<file path="src/rtl/regfile_access_seq.sv">
// Initiator for a level-sensitive register bank: queues read-pair/write commands in an
// in-order FIFO and sequences glitch-safe bank cycles. Option: REGSEQ_WRITE_ACK_EN.
module regfile_access_seq #(
   parameter int DEPTH = 4,
   parameter int AW    = 5,
   parameter int DW    = 32
) (
   input  logic          clk,
   input  logic          rst,
   input  logic          cmd_valid,
   output logic          cmd_ready,
   input  logic          cmd_wr,
   input  logic [AW-1:0] cmd_a,
   input  logic [AW-1:0] cmd_b,
   input  logic [DW-1:0] cmd_wd,
   output logic          rsp_valid,
   input  logic          rsp_ready,
   output logic [DW-1:0] rsp_d1,
   output logic [DW-1:0] rsp_d2,
   output logic          RegEn,
   output logic [AW-1:0] RR1,
   output logic [AW-1:0] RR2,
   output logic [AW-1:0] WA,
   output logic [DW-1:0] WD,
   input  logic [DW-1:0] DR1,
   input  logic [DW-1:0] DR2,
   output logic          busy
);

   localparam int PW = $clog2(DEPTH);
   localparam logic [PW:0] FULL_CNT = (PW+1)'(DEPTH);

   typedef enum logic [2:0] {
      S_IDLE, S_WR_SETUP, S_WR_PULSE, S_WR_HOLD, S_RD_ADDR, S_RD_CAP, S_RSP
   } state_t;

   state_t        state_q, state_d;
   logic [PW-1:0] wr_ptr_q, wr_ptr_d, rd_ptr_q, rd_ptr_d;
   logic [PW:0]   count_q, count_d;
   logic          cmd_ready_q, cmd_ready_d;
   logic          busy_q, busy_d;
   logic          regen_q, regen_d;
   logic [AW-1:0] rr1_q, rr1_d, rr2_q, rr2_d, wa_q, wa_d;
   logic [DW-1:0] wd_q, wd_d;
   logic          rsp_valid_q, rsp_valid_d;
   logic [DW-1:0] rsp_d1_q, rsp_d1_d, rsp_d2_q, rsp_d2_d;
   logic          push_s, pop_s;

   logic          fifo_wr_q [DEPTH];
   logic [AW-1:0] fifo_a_q  [DEPTH];
   logic [AW-1:0] fifo_b_q  [DEPTH];
   logic [DW-1:0] fifo_wd_q [DEPTH];

   // Pop is based on the registered count, so an entry pushed into an empty FIFO
   // is never popped in the same cycle.
   always_comb begin
      push_s = cmd_valid && cmd_ready_q;
      pop_s  = (state_q == S_IDLE) && (count_q != '0);

      wr_ptr_d = wr_ptr_q;
      rd_ptr_d = rd_ptr_q;
      count_d  = count_q;
      if (push_s) begin
         wr_ptr_d = wr_ptr_q + PW'(1);
      end else begin
         wr_ptr_d = wr_ptr_q;
      end
      if (pop_s) begin
         rd_ptr_d = rd_ptr_q + PW'(1);
      end else begin
         rd_ptr_d = rd_ptr_q;
      end
      case ({push_s, pop_s})
         2'b10:   count_d = count_q + (PW+1)'(1);
         2'b01:   count_d = count_q - (PW+1)'(1);
         default: count_d = count_q;
      endcase
   end

   // Sequencer next state; address/data registers double as the working register.
   always_comb begin
      state_d     = state_q;
      regen_d     = 1'b0;
      rr1_d       = rr1_q;
      rr2_d       = rr2_q;
      wa_d        = wa_q;
      wd_d        = wd_q;
      rsp_valid_d = rsp_valid_q;
      rsp_d1_d    = rsp_d1_q;
      rsp_d2_d    = rsp_d2_q;
      case (state_q)
         S_IDLE: begin
            if (pop_s) begin
               if (fifo_wr_q[rd_ptr_q]) begin
                  state_d = S_WR_SETUP;
                  wa_d    = fifo_a_q[rd_ptr_q];
                  wd_d    = fifo_wd_q[rd_ptr_q];
               end else begin
                  state_d = S_RD_ADDR;
                  rr1_d   = fifo_a_q[rd_ptr_q];
                  rr2_d   = fifo_b_q[rd_ptr_q];
               end
            end else begin
               state_d = S_IDLE;
            end
         end
         S_WR_SETUP: begin
            state_d = S_WR_PULSE;
            regen_d = 1'b1;
         end
         S_WR_PULSE: state_d = S_WR_HOLD;
         S_WR_HOLD: begin
`ifdef REGSEQ_WRITE_ACK_EN
            state_d     = S_RSP;
            rsp_valid_d = 1'b1;
            rsp_d1_d    = wd_q;
            rsp_d2_d    = '0;
`else
            state_d = S_IDLE;
`endif
         end
         S_RD_ADDR: state_d = S_RD_CAP;
         S_RD_CAP: begin
            state_d     = S_RSP;
            rsp_valid_d = 1'b1;
            rsp_d1_d    = DR1;
            rsp_d2_d    = DR2;
         end
         S_RSP: begin
            if (rsp_ready) begin
               state_d     = S_IDLE;
               rsp_valid_d = 1'b0;
            end else begin
               state_d = S_RSP;
            end
         end
         default: begin
            state_d     = S_IDLE;
            rsp_valid_d = 1'b0;
         end
      endcase
      cmd_ready_d = (count_d != FULL_CNT);
      busy_d      = (count_d != '0) || (state_d != S_IDLE);
   end

   // State and registered outputs; reset also drops RegEn immediately.
   always_ff @(posedge clk or posedge rst) begin
      if (rst) begin
         state_q     <= S_IDLE;
         wr_ptr_q    <= '0;
         rd_ptr_q    <= '0;
         count_q     <= '0;
         cmd_ready_q <= 1'b1;
         busy_q      <= 1'b0;
         regen_q     <= 1'b0;
         rr1_q       <= '0;
         rr2_q       <= '0;
         wa_q        <= '0;
         wd_q        <= '0;
         rsp_valid_q <= 1'b0;
         rsp_d1_q    <= '0;
         rsp_d2_q    <= '0;
      end else begin
         state_q     <= state_d;
         wr_ptr_q    <= wr_ptr_d;
         rd_ptr_q    <= rd_ptr_d;
         count_q     <= count_d;
         cmd_ready_q <= cmd_ready_d;
         busy_q      <= busy_d;
         regen_q     <= regen_d;
         rr1_q       <= rr1_d;
         rr2_q       <= rr2_d;
         wa_q        <= wa_d;
         wd_q        <= wd_d;
         rsp_valid_q <= rsp_valid_d;
         rsp_d1_q    <= rsp_d1_d;
         rsp_d2_q    <= rsp_d2_d;
      end
   end

   // Command storage; stale contents are harmless since the count gates reads.
   always_ff @(posedge clk) begin
      if (push_s) begin
         fifo_wr_q[wr_ptr_q] <= cmd_wr;
         fifo_a_q[wr_ptr_q]  <= cmd_a;
         fifo_b_q[wr_ptr_q]  <= cmd_b;
         fifo_wd_q[wr_ptr_q] <= cmd_wd;
      end
   end

   assign cmd_ready = cmd_ready_q;
   assign busy      = busy_q;
   assign RegEn     = regen_q;
   assign RR1       = rr1_q;
   assign RR2       = rr2_q;
   assign WA        = wa_q;
   assign WD        = wd_q;
   assign rsp_valid = rsp_valid_q;
   assign rsp_d1    = rsp_d1_q;
   assign rsp_d2    = rsp_d2_q;

endmodule
</file>
<file path="config.mk">
export PLATFORM = asap7
export DESIGN_NAME = regfile_access_seq
export DESIGN_NICKNAME = d
export VERILOG_FILES = /design/src/rtl/regfile_access_seq.sv
export SDC_FILE = /design/constraint.sdc
export NUM_CORES = 1
export LEC_CHECK = 0
export BUFFER_PORTS_ARGS = -buffer_cell BUFx2_ASAP7_75t_R
export CORE_MARGIN = 0.5
export CORE_UTILIZATION = 50
export CORNER = TC
export CTS_BUF_LIST = BUFx8_ASAP7_75t_R
export DETAILED_ROUTE_END_ITERATION = 7
export PLACE_DENSITY_LB_ADDON = 0.3
export SYNTH_ARGS = -nofsm -noshare
export SYNTH_HDL_FRONTEND = slang
export SYNTH_SLANG_ARGS = --single-unit
</file>
<file path="constraint.sdc">
# times in ps, capacitances in fF
create_clock -name clk -period 650 [get_ports clk]
set_input_delay 97.5 -clock clk [delete_from_list [all_inputs] [get_ports clk]]
set_output_delay 97.5 -clock clk [all_outputs]
set_load 1 [all_outputs]
</file>
==> metrics.txt, run 1 <==
# TYPE chip_impl_metric gauge
chip_impl_metric{name="insertion_delay",unit="ps"} 81
chip_impl_info{name="most_frequent_standard_cell_in_the_layout_excluding_fill_and_tap_cells",value="BUFx2_ASAP7_75t_R"} 1
chip_impl_metric{name="ir_worst_vdd",unit="V"} 0.00414
chip_impl_metric{name="pwr-share-seq",unit=""} 0.424
chip_impl_metric{name="vias_in_the_first_global_route",unit=""} 11278
chip_impl_metric{name="overflow",unit=""} 0
chip_impl_metric{name="reg2regPathDepth",unit=""} 6
chip_impl_metric{name="hold_path_depth",unit=""} 2
chip_impl_metric{name="post-route-util",unit=""} 0.586
chip_impl_info{name="synth_flop_cell",value="DFFHQNx1_ASAP7_75t_R"} 1
chip_impl_metric{name="tightestPinTransition",unit="ps"} 355
chip_impl_info{name="synth_top_cells_by_area",value="DFFHQNx1_ASAP7_75t_R, DFFASRHQNx1_ASAP7_75t_R, AO21x1_ASAP7_75t_R"} 1
chip_impl_metric{name="final_layout_size_suffix_gt1_frac",unit=""} 0.293
chip_impl_metric{name="route.antenna.remaining_nets",unit=""} 0
chip_impl_metric{name="yosys_register_bits",unit=""} 297
chip_impl_metric{name="drv.max_cap_violation_count",unit=""} 0
chip_impl_metric{name="cts.htree.levels",unit=""} 2
chip_impl_metric{name="portBuffers",unit=""} 225
chip_impl_metric{name="synthDominantCellAreaShare",unit=""} 0.265
chip_impl_metric{name="chipWidth",unit="um"} 20.5
chip_impl_metric{name="wl_per_cell",unit="um"} 1.89
chip_impl_metric{name="adder_cell_fraction_of_synth_area",unit=""} 0.00108
chip_impl_metric{name="combPwrFrac",unit=""} 0.432
chip_impl_metric{name="layout_worst_path_cycle_share",unit=""} 0.680
chip_impl_metric{name="grt_first_pass_wirelength",unit="um"} 5540
chip_impl_metric{name="period_minus_slack",unit="ps"} 442
chip_impl_metric{name="synth_compound_gate_area_share",unit=""} 0.206
chip_impl_metric{name="die_y",unit="um"} 20.5
chip_impl_metric{name="critical_path_required",unit="ps"} 710
chip_impl_metric{name="power.switching",unit="mW"} 0.974
chip_impl_metric{name="grt.total_usage",unit=""} 0.101
chip_impl_metric{name="m3WireLength",unit="um"} 1590
chip_impl_info{name="rsz0062_at_grt",value="no"} 1
chip_impl_info{name="crit-reg2reg-launch",value="rd_ptr_q[1]$_DFFE_PP0P_"} 1
chip_impl_info{name="worst_r2r_endpoint",value="WD[9]$_DFFE_PP0P_"} 1
chip_impl_metric{name="ctsResizeCount",unit=""} 0
chip_impl_metric{name="yosys_warnings",unit=""} 1
chip_impl_metric{name="power.density",unit="nW/um^2"} 13500
chip_impl_metric{name="pin_count_of_the_biggest_net_entering_global_routing",unit=""} 129
chip_impl_metric{name="detail_route.wirelength.m2",unit="um"} 1420
chip_impl_info{name="crit_path_start_kind",value="flip-flop"} 1
chip_impl_metric{name="setup_violations",unit=""} 0
chip_impl_metric{name="switching_share",unit=""} 0.332
chip_impl_metric{name="vias",unit=""} 12364
chip_impl_metric{name="cts_inserted_buffers",unit=""} 37
chip_impl_metric{name="drtIter0Drc",unit=""} 237
chip_impl_metric{name="hpwl",unit="um"} 2200
chip_impl_metric{name="antennaDiodeCount",unit=""} 0
chip_impl_metric{name="post-cts-setup-buffers",unit=""} 0
chip_impl_metric{name="synthesis.area_per_instance",unit="um^2"} 0.136
chip_impl_metric{name="post_synth_xor_area_fraction",unit=""} 0.00508
chip_impl_metric{name="totalWireLength",unit="um"} 3530
chip_impl_metric{name="floorplan.die_area",unit="um^2"} 418
chip_impl_metric{name="synth_simple_gate_area_share",unit=""} 0.184
chip_impl_metric{name="count_of_final_max_slew_check_failures",unit=""} 54
chip_impl_metric{name="std_cell_rows",unit=""} 71
chip_impl_info{name="cts_tree",value="built"} 1
chip_impl_info{name="timing.hold.worst.class",value="in2reg"} 1
chip_impl_metric{name="worst_slew_margin_rel",unit=""} -0.109
chip_impl_metric{name="io-pin-count",unit=""} 226
chip_impl_metric{name="clock-sinks",unit=""} 297
chip_impl_metric{name="drt_first_pass_iters",unit=""} 4
chip_impl_metric{name="fmax",unit="GHz"} 2.26
chip_impl_metric{name="routabilityCongestion",unit=""} 0.537
chip_impl_metric{name="post_synth_inst_count",unit=""} 1393
chip_impl_metric{name="detail_route.vias_per_cell",unit=""} 6.61
chip_impl_metric{name="power.static_leakage",unit="nW"} 155
chip_impl_info{name="clock-root-buffer",value="BUFx8_ASAP7_75t_R"} 1
chip_impl_info{name="outcome",value="complete, but fails checks"} 1
chip_impl_metric{name="layout.filler_cells",unit=""} 1972
chip_impl_info{name="capturing_element_type_of_the_critical_path",value="flip-flop"} 1
chip_impl_metric{name="post_synth_instance_area",unit="um^2"} 189
chip_impl_metric{name="area_of_the_placeable_core",unit="um^2"} 372
chip_impl_info{name="synth_comb_area_leader",value="compound AO/OA/AOI/OAI gates"} 1
chip_impl_metric{name="syn_to_final_growth",unit="%"} 15.0
chip_impl_metric{name="finalNetCount",unit=""} 1812
chip_impl_info{name="final_cell_mix",value="BUFx2_ASAP7_75t_R, INVx1_ASAP7_75t_R, AO21x1_ASAP7_75t_R"} 1
chip_impl_metric{name="clock_power_share",unit=""} 0.145
chip_impl_info{name="category_of_the_most_critical_setup_path",value="reg2reg"} 1
chip_impl_info{name="timing.hold.worst.start",value="DR1[11]"} 1
chip_impl_metric{name="drc_errors",unit=""} 0
chip_impl_metric{name="cts_hold_buffers",unit=""} 0
chip_impl_metric{name="finalSetupTns",unit="ps"} 0
chip_impl_metric{name="synth.yosys.seq_area_share",unit=""} 0.515
chip_impl_metric{name="cell_internal_pwr",unit="mW"} 1.96
chip_impl_metric{name="clkSlewWorstSetupHoldPaths",unit="ps"} 15
chip_impl_info{name="cell_type_with_the_largest_total_area_after_synthesis",value="DFFHQNx1_ASAP7_75t_R"} 1
chip_impl_info{name="failed_checks",value="max-slew violations"} 1
chip_impl_metric{name="synthArstFlopShare",unit=""} 0.421
chip_impl_metric{name="final_hold_violation_count",unit=""} 0
chip_impl_metric{name="m4_wirelength",unit="um"} 400
chip_impl_metric{name="clockBufferDepth",unit=""} 3
chip_impl_metric{name="arrival",unit="ps"} 502
chip_impl_info{name="worst_hold_path.endpoint",value="rsp_d1[11]$_DFFE_PP0P_"} 1
chip_impl_metric{name="netlist-cell-type-count",unit=""} 28
chip_impl_metric{name="start_util",unit=""} 0.509
chip_impl_metric{name="reg2reg_slack",unit="ps"} 208
chip_impl_metric{name="finClkSkew",unit="ps"} 5.31
chip_impl_metric{name="worst-path-max-fanout",unit=""} 25
cell families (layout without fill, tap and decap cells):
kind of cell,count (synthesis),after routing
other cells,1,125
fa+ha+maj,1,1
compound gates,396,396
simple gates,395,395
buf+inv,297,509
flops,297,297
xor+xnor,6,6
metrics by stage:
| stage | setup WS (ps) | power [mW] | hold slack (ps) | std cells | instance area, um^2 |
|---|---|---|---|---|---|
| final | 208 | 2.93 | 39.7 | 1871 | 218 |
| after global routing | 196 | 3.04 | 34.1 | 1871 | 218 |
| after CTS | 214 | 2.94 | 36.5 | 1871 | 218 |
| after detailed placement | 215 | 2.52 | 70.2 | 1803 | 209 |
| after global placement | 220 | 2.50 | 69.7 | 1803 | 209 |
| after floorplan | 76.6 | 2.32 | 68.0 | 1517 | 195 |
sequential cells by signal (all words and copies together), names as in the netlist:
name	count
rsp_d1	32
WD	32
WA	5
rsp_valid	1
rsp_d2	32
fifo_b_q	20
fifo_a_q	20
busy	1
fifo_wr_q	4
fifo_wd_q	128
RegEn	1
state_q	3
RR1	5
rd_ptr_q	2
count_q	3
cmd_ready	1
RR2	5
wr_ptr_q	2
cell type report:
type	count	area, um^2	share of cell area
Clock buffer	44	7.70	0.0354
Clock inverter	24	1.11	0.00509
Inverter	203	8.92	0.0410
Multi-Input combinational cell	798	75.0	0.345
Sequential cell	297	97.5	0.448
Tap cell	142	4.14	0.0190
Tie cell	125	5.47	0.0251
Timing Repair Buffer	238	17.8	0.0819
cells in the mapped netlist, types with 2 or more instances:
library cell,count
INVx1_ASAP7_75t_R,202
AO21x1_ASAP7_75t_R,186
NOR2x1_ASAP7_75t_R,176
DFFHQNx1_ASAP7_75t_R,172
NAND2x1_ASAP7_75t_R,153
DFFASRHQNx1_ASAP7_75t_R,125
OA21x2_ASAP7_75t_R,117
OA211x2_ASAP7_75t_R,76
BUFx2_ASAP7_75t_R,55
OR3x1_ASAP7_75t_R,36
BUFx3_ASAP7_75t_R,31
OR2x2_ASAP7_75t_R,15
OAI21x1_ASAP7_75t_R,14
AND3x1_ASAP7_75t_R,7
XNOR2x2_ASAP7_75t_R,5
AND2x2_ASAP7_75t_R,4
BUFx4f_ASAP7_75t_R,4
BUFx6f_ASAP7_75t_R,4
AND4x1_ASAP7_75t_R,2
worst max path at each step:
stage | startpoint | end | slack, ps | cells past startpoint
4_1_cts | rd_ptr_q[1]$_DFFE_PP0P_ | WD[9]$_DFFE_PP0P_ | 214 | 6
3_5_place_dp | rd_ptr_q[1]$_DFFE_PP0P_ | WD[7]$_DFFE_PP0P_ | 215 | 6
2_1_floorplan | rst | cmd_ready$_DFF_PP1_ | 77 | 1
6_report | rd_ptr_q[1]$_DFFE_PP0P_ | WD[9]$_DFFE_PP0P_ | 208 | 6
3_3_place_gp | rd_ptr_q[1]$_DFFE_PP0P_ | WD[4]$_DFFE_PP0P_ | 220 | 6
5_1_grt | rd_ptr_q[1]$_DFFE_PP0P_ | WD[5]$_DFFE_PP0P_ | 196 | 6
power by group through the flow:
stage / Combinational (mW) / Clock [mW] / Sequential (mW)
floorplan: 1.10 / 0 / 1.22
global placement: 1.25 / 0 / 1.25
detailed placement: 1.26 / 0 / 1.26
CTS: 1.27 / 0.431 / 1.24
global route: 1.33 / 0.449 / 1.26
finish: 1.26 / 0.425 / 1.24
worst max-delay path: stages, from the launching register on:
cell and delay [ps]:
DFFASRHQNx1_ASAP7_75t_R 142, INVx1_ASAP7_75t_R 30, OA211x2_ASAP7_75t_R 52, OAI21x1_ASAP7_75t_R 84, BUFx3_ASAP7_75t_R 63, OR3x1_ASAP7_75t_R 23
OA21x2_ASAP7_75t_R 21
layer usage:
metal / up-vias / part of all wire / global-route usage
M4: 138 / 0.11 / 0.0287
M6: 0 / 0 / 0
M3: 669 / 0.45 / 0.192
M5: 0 / 0.033 / 0.0247
M7: - / 0 / 0
M2: 6639 / 0.40 / 0.253
M1: 4918 / - / -
No activity file was read; power rests on OpenSTA's default activity.
==> inputs of run 2 (changes only) <==
==> constraint.sdc (replaced) <==
# times in ps, capacitances in fF
create_clock -name clk -period 460 [get_ports clk]
set_input_delay 69 -clock clk [delete_from_list [all_inputs] [get_ports clk]]
set_output_delay 69 -clock clk [all_outputs]
set_load 1 [all_outputs]
==> run 2 against run 1 <==
Effect of this change:
- utilization up 0.19 points
- clock skew down 0.29 ps
- sequential power is 40% higher
- first-iteration DRC count is 19% higher
- die area is the same
- power up 42%
- the run now ends clean
==> metrics.txt, run 2 (synthesized netlist as in run 1, its figures left out) <==
# TYPE chip_impl_metric gauge
chip_impl_info{name="outcome",value="complete, no violations"} 1
chip_impl_metric{name="grt.total_usage",unit=""} 0.100
chip_impl_metric{name="arrival",unit="ps"} 434
chip_impl_metric{name="period_minus_slack",unit="ps"} 359
chip_impl_metric{name="drt_first_pass_iters",unit=""} 4
chip_impl_metric{name="vias",unit=""} 12332
chip_impl_metric{name="insertion_delay",unit="ps"} 81
chip_impl_metric{name="clock-sinks",unit=""} 297
chip_impl_info{name="top_register",value="fifo_wd_q"} 1
chip_impl_metric{name="io-pin-count",unit=""} 226
chip_impl_metric{name="final_hold_violation_count",unit=""} 0
chip_impl_info{name="clock-root-buffer",value="BUFx8_ASAP7_75t_R"} 1
chip_impl_metric{name="vias_in_the_first_global_route",unit=""} 11099
chip_impl_metric{name="hpwl",unit="um"} 2180
chip_impl_metric{name="drv.max_cap_violation_count",unit=""} 0
chip_impl_metric{name="totalWireLength",unit="um"} 3490
chip_impl_metric{name="worst_slew_margin_rel",unit=""} 0.365
chip_impl_metric{name="std_cell_rows",unit=""} 71
chip_impl_metric{name="critical-path-max-stage-delay",unit="ps"} 95
chip_impl_metric{name="routabilityCongestion",unit=""} 0.543
chip_impl_metric{name="power",unit="mW"} 4.16
chip_impl_metric{name="setup_violations",unit=""} 0
chip_impl_metric{name="syn_to_final_growth",unit="%"} 15.4
chip_impl_metric{name="area_of_the_placeable_core",unit="um^2"} 372
chip_impl_metric{name="power.static_leakage",unit="nW"} 157
chip_impl_info{name="most_frequent_standard_cell_in_the_layout_excluding_fill_and_tap_cells",value="BUFx2_ASAP7_75t_R"} 1
chip_impl_metric{name="fmax",unit="GHz"} 2.79
chip_impl_metric{name="portBuffers",unit=""} 225
chip_impl_info{name="cts_tree",value="built"} 1
chip_impl_metric{name="clkSlewWorstSetupHoldPaths",unit="ps"} 16
chip_impl_metric{name="ctsResizeCount",unit=""} 0
chip_impl_metric{name="switching_share",unit=""} 0.330
chip_impl_metric{name="count_of_final_max_slew_check_failures",unit=""} 0
chip_impl_metric{name="ir_worst_vdd",unit="V"} 0.00554
chip_impl_metric{name="fin_hold_ws",unit="ps"} 10.7
chip_impl_metric{name="layout.area.seq",unit="um^2"} 97.5
chip_impl_metric{name="power.density",unit="nW/um^2"} 19000
chip_impl_metric{name="start_util",unit=""} 0.509
chip_impl_metric{name="layout_worst_path_cycle_share",unit=""} 0.780
chip_impl_metric{name="clockBufferDepth",unit=""} 3
chip_impl_metric{name="floorplan.die_area",unit="um^2"} 418
chip_impl_metric{name="route.antenna.remaining_nets",unit=""} 0
chip_impl_metric{name="post-cts-setup-buffers",unit=""} 0
chip_impl_metric{name="pin_count_of_the_biggest_net_entering_global_routing",unit=""} 129
chip_impl_metric{name="detail_route.vias_per_cell",unit=""} 6.60
chip_impl_info{name="timing.hold.worst.class",value="in2reg"} 1
chip_impl_info{name="crit_path_start_kind",value="flip-flop"} 1
chip_impl_metric{name="largest_reg_flops",unit=""} 128
chip_impl_metric{name="cts_hold_buffers",unit=""} 0
chip_impl_info{name="category_of_the_most_critical_setup_path",value="reg2reg"} 1
chip_impl_info{name="rsz0062_at_grt",value="no"} 1
chip_impl_metric{name="antennaDiodeCount",unit=""} 0
chip_impl_metric{name="post-route-util",unit=""} 0.588
chip_impl_metric{name="power.switching",unit="mW"} 1.37
chip_impl_metric{name="drtIter0Drc",unit=""} 283
chip_impl_metric{name="grt_first_pass_wirelength",unit="um"} 5490
chip_impl_metric{name="chipWidth",unit="um"} 20.5
chip_impl_metric{name="overflow",unit=""} 0
chip_impl_metric{name="worst-path-max-fanout",unit=""} 8
chip_impl_metric{name="layout.filler_cells",unit=""} 1964
chip_impl_metric{name="finalSetupTns",unit="ps"} 0
chip_impl_metric{name="drc_errors",unit=""} 0
chip_impl_info{name="crit_path_cell_trace",value="NAND3x2 > AOI21x1 > NAND2x1 > FAx1 > OR3x1 > OA21x2 > OR4x1"} 1
chip_impl_metric{name="die_y",unit="um"} 20.5
chip_impl_metric{name="critical_path_required",unit="ps"} 535
chip_impl_info{name="timing.critical_path.slowest_stage_cell",value="DFFASRHQNx1_ASAP7_75t_R"} 1
chip_impl_metric{name="cts_inserted_buffers",unit=""} 36
chip_impl_metric{name="clock_power_share",unit=""} 0.150
chip_impl_metric{name="combPwrFrac",unit=""} 0.432
chip_impl_metric{name="finalNetCount",unit=""} 1812
chip_impl_metric{name="cts.htree.levels",unit=""} 2
chip_impl_metric{name="tightestPinTransition",unit="ps"} 203
chip_impl_metric{name="finClkSkew",unit="ps"} 5.02
chip_impl_metric{name="pwr-share-seq",unit=""} 0.419
chip_impl_metric{name="wl_per_cell",unit="um"} 1.87
chip_impl_metric{name="multi_input_comb_area",unit="um^2"} 75.0
chip_impl_metric{name="final_layout_size_suffix_gt1_frac",unit=""} 0.298
chip_impl_info{name="capturing_element_type_of_the_critical_path",value="flip-flop"} 1
chip_impl_metric{name="cell_internal_pwr",unit="mW"} 2.78
chip_impl_info{name="final_cell_mix",value="BUFx2_ASAP7_75t_R, INVx1_ASAP7_75t_R, AO21x1_ASAP7_75t_R"} 1
==> run 2: cell types whose count changed in the layout (fill, tap and decap cells not counted), sizes merged <==
cell,change
INV,-6
BUF,+4
==> run 2: metal layers <==
layer,routed length [um],track usage,vias to the layer above
M4,419,0.0277,137
M6,0,0,0
M2,1410,0.254,6603
M7,0,0,-
M1,-,-,4916
M5,128,0.0266,2
M3,1540,0.188,674
==> run 2: power groups by stage <==
stage	clock network, mW	logic, mW	registers, mW
after floorplan	0	1.55	1.73
after global placement	0	1.77	1.76
after detailed placement	0	1.79	1.76
after CTS	0.629	1.80	1.74
after global routing	0.653	1.89	1.76
final	0.621	1.79	1.74
==> run 2: path summary, 6_finish.rpt <==
path                                   startpoint                      to  slack, ps  cells after the start
max                          state_q[2]$_DFF_PP0_          busy$_DFF_PP0_        101                      7
min                                        DR2[8]   rsp_d2[8]$_DFFE_PP0P_         11                      2
max reg2reg                  state_q[2]$_DFF_PP0_          busy$_DFF_PP0_        101                      7
min reg2reg                rsp_d1[29]$_DFFE_PP0P_  rsp_d1[29]$_DFFE_PP0P_         70                      2
max in group asynchronous                     rst       WA[0]$_DFFE_PP0P_        308                      3
min in group asynchronous                     rst      WD[17]$_DFFE_PP0P_         28                      2
==> run 2: final cells by class <==
cell class | count | share of cell area
sequential | 297 | 0.446
clock buffer | 47 | 0.0376
clock inverter | 18 | 0.00420
timing repair buffer | 239 | 0.0834
inverter | 203 | 0.0408
multi-input combinational | 798 | 0.343
tap | 142 | 0.0190
tie | 125 | 0.0250
==> run 2: per-stage QoR <==
stage	area (um^2)	setup slack [ps]	cells
CTS	218	102	1869
floorplan	195	116	1517
finish	218	101	1869
global route	218	86.4	1869
global placement	209	113	1804
detailed placement	209	106	1804
==> run 2: worst max-delay path, delay by kind of cell, from the launching register on <==
family,cells,cell delay (ps)
simple gates,4,139
flops,1,95
fa+ha+maj,1,67
compound gates,2,50
==> inputs of run 3 (changes only) <==
==> constraint.sdc (replaced) <==
# times in ps, capacitances in fF
create_clock -name clk -period 375 [get_ports clk]
set_input_delay 56.25 -clock clk [delete_from_list [all_inputs] [get_ports clk]]
set_output_delay 56.25 -clock clk [all_outputs]
set_load 1 [all_outputs]
==> run 3 against run 2 <==
Effect of this change:
- clock skew down 0.24 ps
- clock-buffer cell count down 2
- cell area increased by 4.0%
- fmax is 3.9% higher
- non-clock buffer count increased by 117
- via count is 5.8% higher
- register-to-register slack got worse by 72 ps
- critical path depth fell by 2
- utilization increased by 2.3 points
- first-iteration DRC count down 0.71%
- largest power group unchanged
- worst setup slack lost 72 ps
==> metrics.txt, run 3 (synthesized netlist as in run 1, its figures left out) <==
# TYPE chip_impl_metric gauge
chip_impl_info{name="outcome",value="complete, no violations"} 1
chip_impl_metric{name="drtIter0Drc",unit=""} 281
chip_impl_metric{name="count_of_final_max_slew_check_failures",unit=""} 0
chip_impl_metric{name="multi_input_comb_area",unit="um^2"} 75.0
chip_impl_metric{name="grt.total_usage",unit=""} 0.105
chip_impl_info{name="most_frequent_standard_cell_in_the_layout_excluding_fill_and_tap_cells",value="BUFx2_ASAP7_75t_R"} 1
chip_impl_metric{name="detail_route.vias_per_cell",unit=""} 6.57
chip_impl_metric{name="pin_count_of_the_biggest_net_entering_global_routing",unit=""} 129
chip_impl_info{name="timing.critical_path.slowest_stage_cell",value="DFFASRHQNx1_ASAP7_75t_R"} 1
chip_impl_metric{name="fin_hold_ws",unit="ps"} 13.3
chip_impl_info{name="final_cell_mix",value="BUFx2_ASAP7_75t_R, INVx1_ASAP7_75t_R, AO21x1_ASAP7_75t_R"} 1
chip_impl_metric{name="drc_errors",unit=""} 0
chip_impl_metric{name="syn_to_final_growth",unit="%"} 20.0
chip_impl_metric{name="largest_reg_flops",unit=""} 128
chip_impl_metric{name="cell_internal_pwr",unit="mW"} 3.43
chip_impl_metric{name="clock-sinks",unit=""} 297
chip_impl_info{name="category_of_the_most_critical_setup_path",value="reg2reg"} 1
chip_impl_metric{name="final_hold_violation_count",unit=""} 0
chip_impl_metric{name="ctsResizeCount",unit=""} 0
chip_impl_metric{name="layout.filler_cells",unit=""} 1910
chip_impl_metric{name="fmax",unit="GHz"} 2.90
chip_impl_metric{name="area_of_the_placeable_core",unit="um^2"} 372
chip_impl_metric{name="std_cell_rows",unit=""} 71
chip_impl_info{name="timing.hold.worst.class",value="in2reg"} 1
chip_impl_metric{name="power.density",unit="nW/um^2"} 22600
chip_impl_metric{name="portBuffers",unit=""} 225
chip_impl_metric{name="floorplan.die_area",unit="um^2"} 418
chip_impl_metric{name="power",unit="mW"} 5.13
chip_impl_metric{name="worst-path-max-fanout",unit=""} 97
chip_impl_metric{name="period_minus_slack",unit="ps"} 345
chip_impl_metric{name="pre_cts_slack",unit="ps"} 44.7
chip_impl_metric{name="overflow",unit=""} 0
chip_impl_metric{name="final_layout_size_suffix_gt1_frac",unit=""} 0.340
chip_impl_info{name="crit_path_start_kind",value="flip-flop"} 1
chip_impl_metric{name="cts_inserted_buffers",unit=""} 36
chip_impl_info{name="top_register",value="fifo_wd_q"} 1
chip_impl_metric{name="path_buf_inv",unit=""} 1
chip_impl_metric{name="clock_power_share",unit=""} 0.144
chip_impl_metric{name="finalSetupTns",unit="ps"} 0
chip_impl_metric{name="die_y",unit="um"} 20.5
chip_impl_metric{name="arrival",unit="ps"} 407
chip_impl_metric{name="pnr_worst_setup_slack",unit="ps"} 29.7
chip_impl_metric{name="worst_slew_margin_rel",unit=""} 0.163
chip_impl_info{name="cts_tree",value="built"} 1
chip_impl_metric{name="combPwrFrac",unit=""} 0.441
chip_impl_metric{name="ir_worst_vdd",unit="V"} 0.00751
chip_impl_info{name="clock-root-buffer",value="BUFx8_ASAP7_75t_R"} 1
chip_impl_metric{name="route.antenna.remaining_nets",unit=""} 0
chip_impl_metric{name="insertion_delay",unit="ps"} 83
chip_impl_metric{name="switching_share",unit=""} 0.331
chip_impl_metric{name="hpwl",unit="um"} 2230
chip_impl_metric{name="routabilityCongestion",unit=""} 0.542
chip_impl_metric{name="grt_first_pass_wirelength",unit="um"} 5690
chip_impl_metric{name="drv.max_cap_violation_count",unit=""} 0
chip_impl_metric{name="layout_worst_path_cycle_share",unit=""} 0.921
chip_impl_metric{name="vias_in_the_first_global_route",unit=""} 11829
chip_impl_metric{name="pwr-share-seq",unit=""} 0.415
chip_impl_metric{name="finalInstanceArea",unit="um^2"} 227
chip_impl_metric{name="start_util",unit=""} 0.509
chip_impl_metric{name="totalWireLength",unit="um"} 3600
chip_impl_metric{name="layout.area.seq",unit="um^2"} 97.5
chip_impl_metric{name="antennaDiodeCount",unit=""} 0
chip_impl_metric{name="cts.htree.levels",unit=""} 2
chip_impl_info{name="crit_path_cell_trace",value="BUFx6f > NAND2x1 > OA211x2 > OR3x1 > OA21x2"} 1
chip_impl_metric{name="critical_path_required",unit="ps"} 437
chip_impl_metric{name="post-route-util",unit=""} 0.611
chip_impl_metric{name="clkSlewWorstSetupHoldPaths",unit="ps"} 15
chip_impl_metric{name="clockBufferDepth",unit=""} 3
chip_impl_metric{name="setup_violations",unit=""} 0
chip_impl_metric{name="vias",unit=""} 13045
chip_impl_metric{name="critical-path-max-stage-delay",unit="ps"} 84
chip_impl_metric{name="power.switching",unit="mW"} 1.70
chip_impl_metric{name="post-cts-setup-buffers",unit=""} 0
chip_impl_info{name="rsz0062_at_grt",value="no"} 1
chip_impl_metric{name="finalNetCount",unit=""} 1929
chip_impl_metric{name="finClkSkew",unit="ps"} 4.78
chip_impl_metric{name="final_cell_count_no_fill",unit=""} 1986
chip_impl_metric{name="chipWidth",unit="um"} 20.5
chip_impl_info{name="capturing_element_type_of_the_critical_path",value="flip-flop"} 1
chip_impl_metric{name="tightestPinTransition",unit="ps"} 268
chip_impl_metric{name="io-pin-count",unit=""} 226
chip_impl_metric{name="power.static_leakage",unit="nW"} 166
chip_impl_metric{name="wl_per_cell",unit="um"} 1.81
chip_impl_metric{name="drt_first_pass_iters",unit=""} 4
chip_impl_metric{name="placed_area",unit="um^2"} 210
chip_impl_info{name="critPathTopFamily",value="flip-flops"} 1
chip_impl_metric{name="place_inst",unit=""} 1813
==> run 3: changes by cell type in the layout (fill, tap and decap cells not counted), sizes merged <==
cell  delta
BUF    +115
INV      +2
==> run 3: per-layer routing <==
layer / global-route usage / wire length [um]
M4: 0.0301 / 448
M3: 0.204 / 1640
M5: 0.0286 / 121
M6: 0 / 0
M2: 0.252 / 1390
M7: 0 / 0
==> run 3: layout make-up <==
| type | instances | area share |
|---|---|---|
| sequential | 297 | 0.429 |
| clock inverter | 20 | 0.00424 |
| multi-input combinational | 798 | 0.330 |
| clock buffer | 45 | 0.0347 |
| inverter | 203 | 0.0393 |
| tap | 142 | 0.0182 |
| tie | 125 | 0.0241 |
| timing repair buffer | 356 | 0.120 |
==> run 3: tightest hold or removal path, cell delays in order <==
cell and delay (ps):
BUFx2_ASAP7_75t_R 15, BUFx2_ASAP7_75t_R 17, OA21x2_ASAP7_75t_R 22
==> run 3: worst paths after layout <==
| check | start | endpoint | slack (ps) | cells after the start |
|---|---|---|---|---|
| worst min register to register | rsp_d2[5]$_DFFE_PP0P_ | rsp_d2[5]$_DFFE_PP0P_ | 70 | 2 |
| worst max-delay path | rd_ptr_q[0]$_DFFE_PP0P_ | WD[22]$_DFFE_PP0P_ | 30 | 5 |
| max in group asynchronous | rst | RR2[3]$_DFFE_PP0P_ | 249 | 4 |
| worst max register to register | rd_ptr_q[0]$_DFFE_PP0P_ | WD[22]$_DFFE_PP0P_ | 30 | 5 |
| min in group asynchronous | rst | rsp_d1[2]$_DFFE_PP0P_ | 15 | 3 |
| worst min-delay path | DR1[10] | rsp_d1[10]$_DFFE_PP0P_ | 13 | 3 |
==> run 3: power groups by stage <==
stage	logic, mW	clock network, mW	registers (mW)
floorplan	1.91	0	2.12
global placement	2.21	0	2.15
detailed placement	2.23	0	2.15
CTS	2.26	0.750	2.13
global route	2.38	0.783	2.15
finish	2.26	0.738	2.13
==> run 3: what timing repair did <==
action | in CTS | in global routing
setup endpoints to repair | 0 | 0
hold buffers | 108 | 0
hold endpoints to repair | 265 | 0
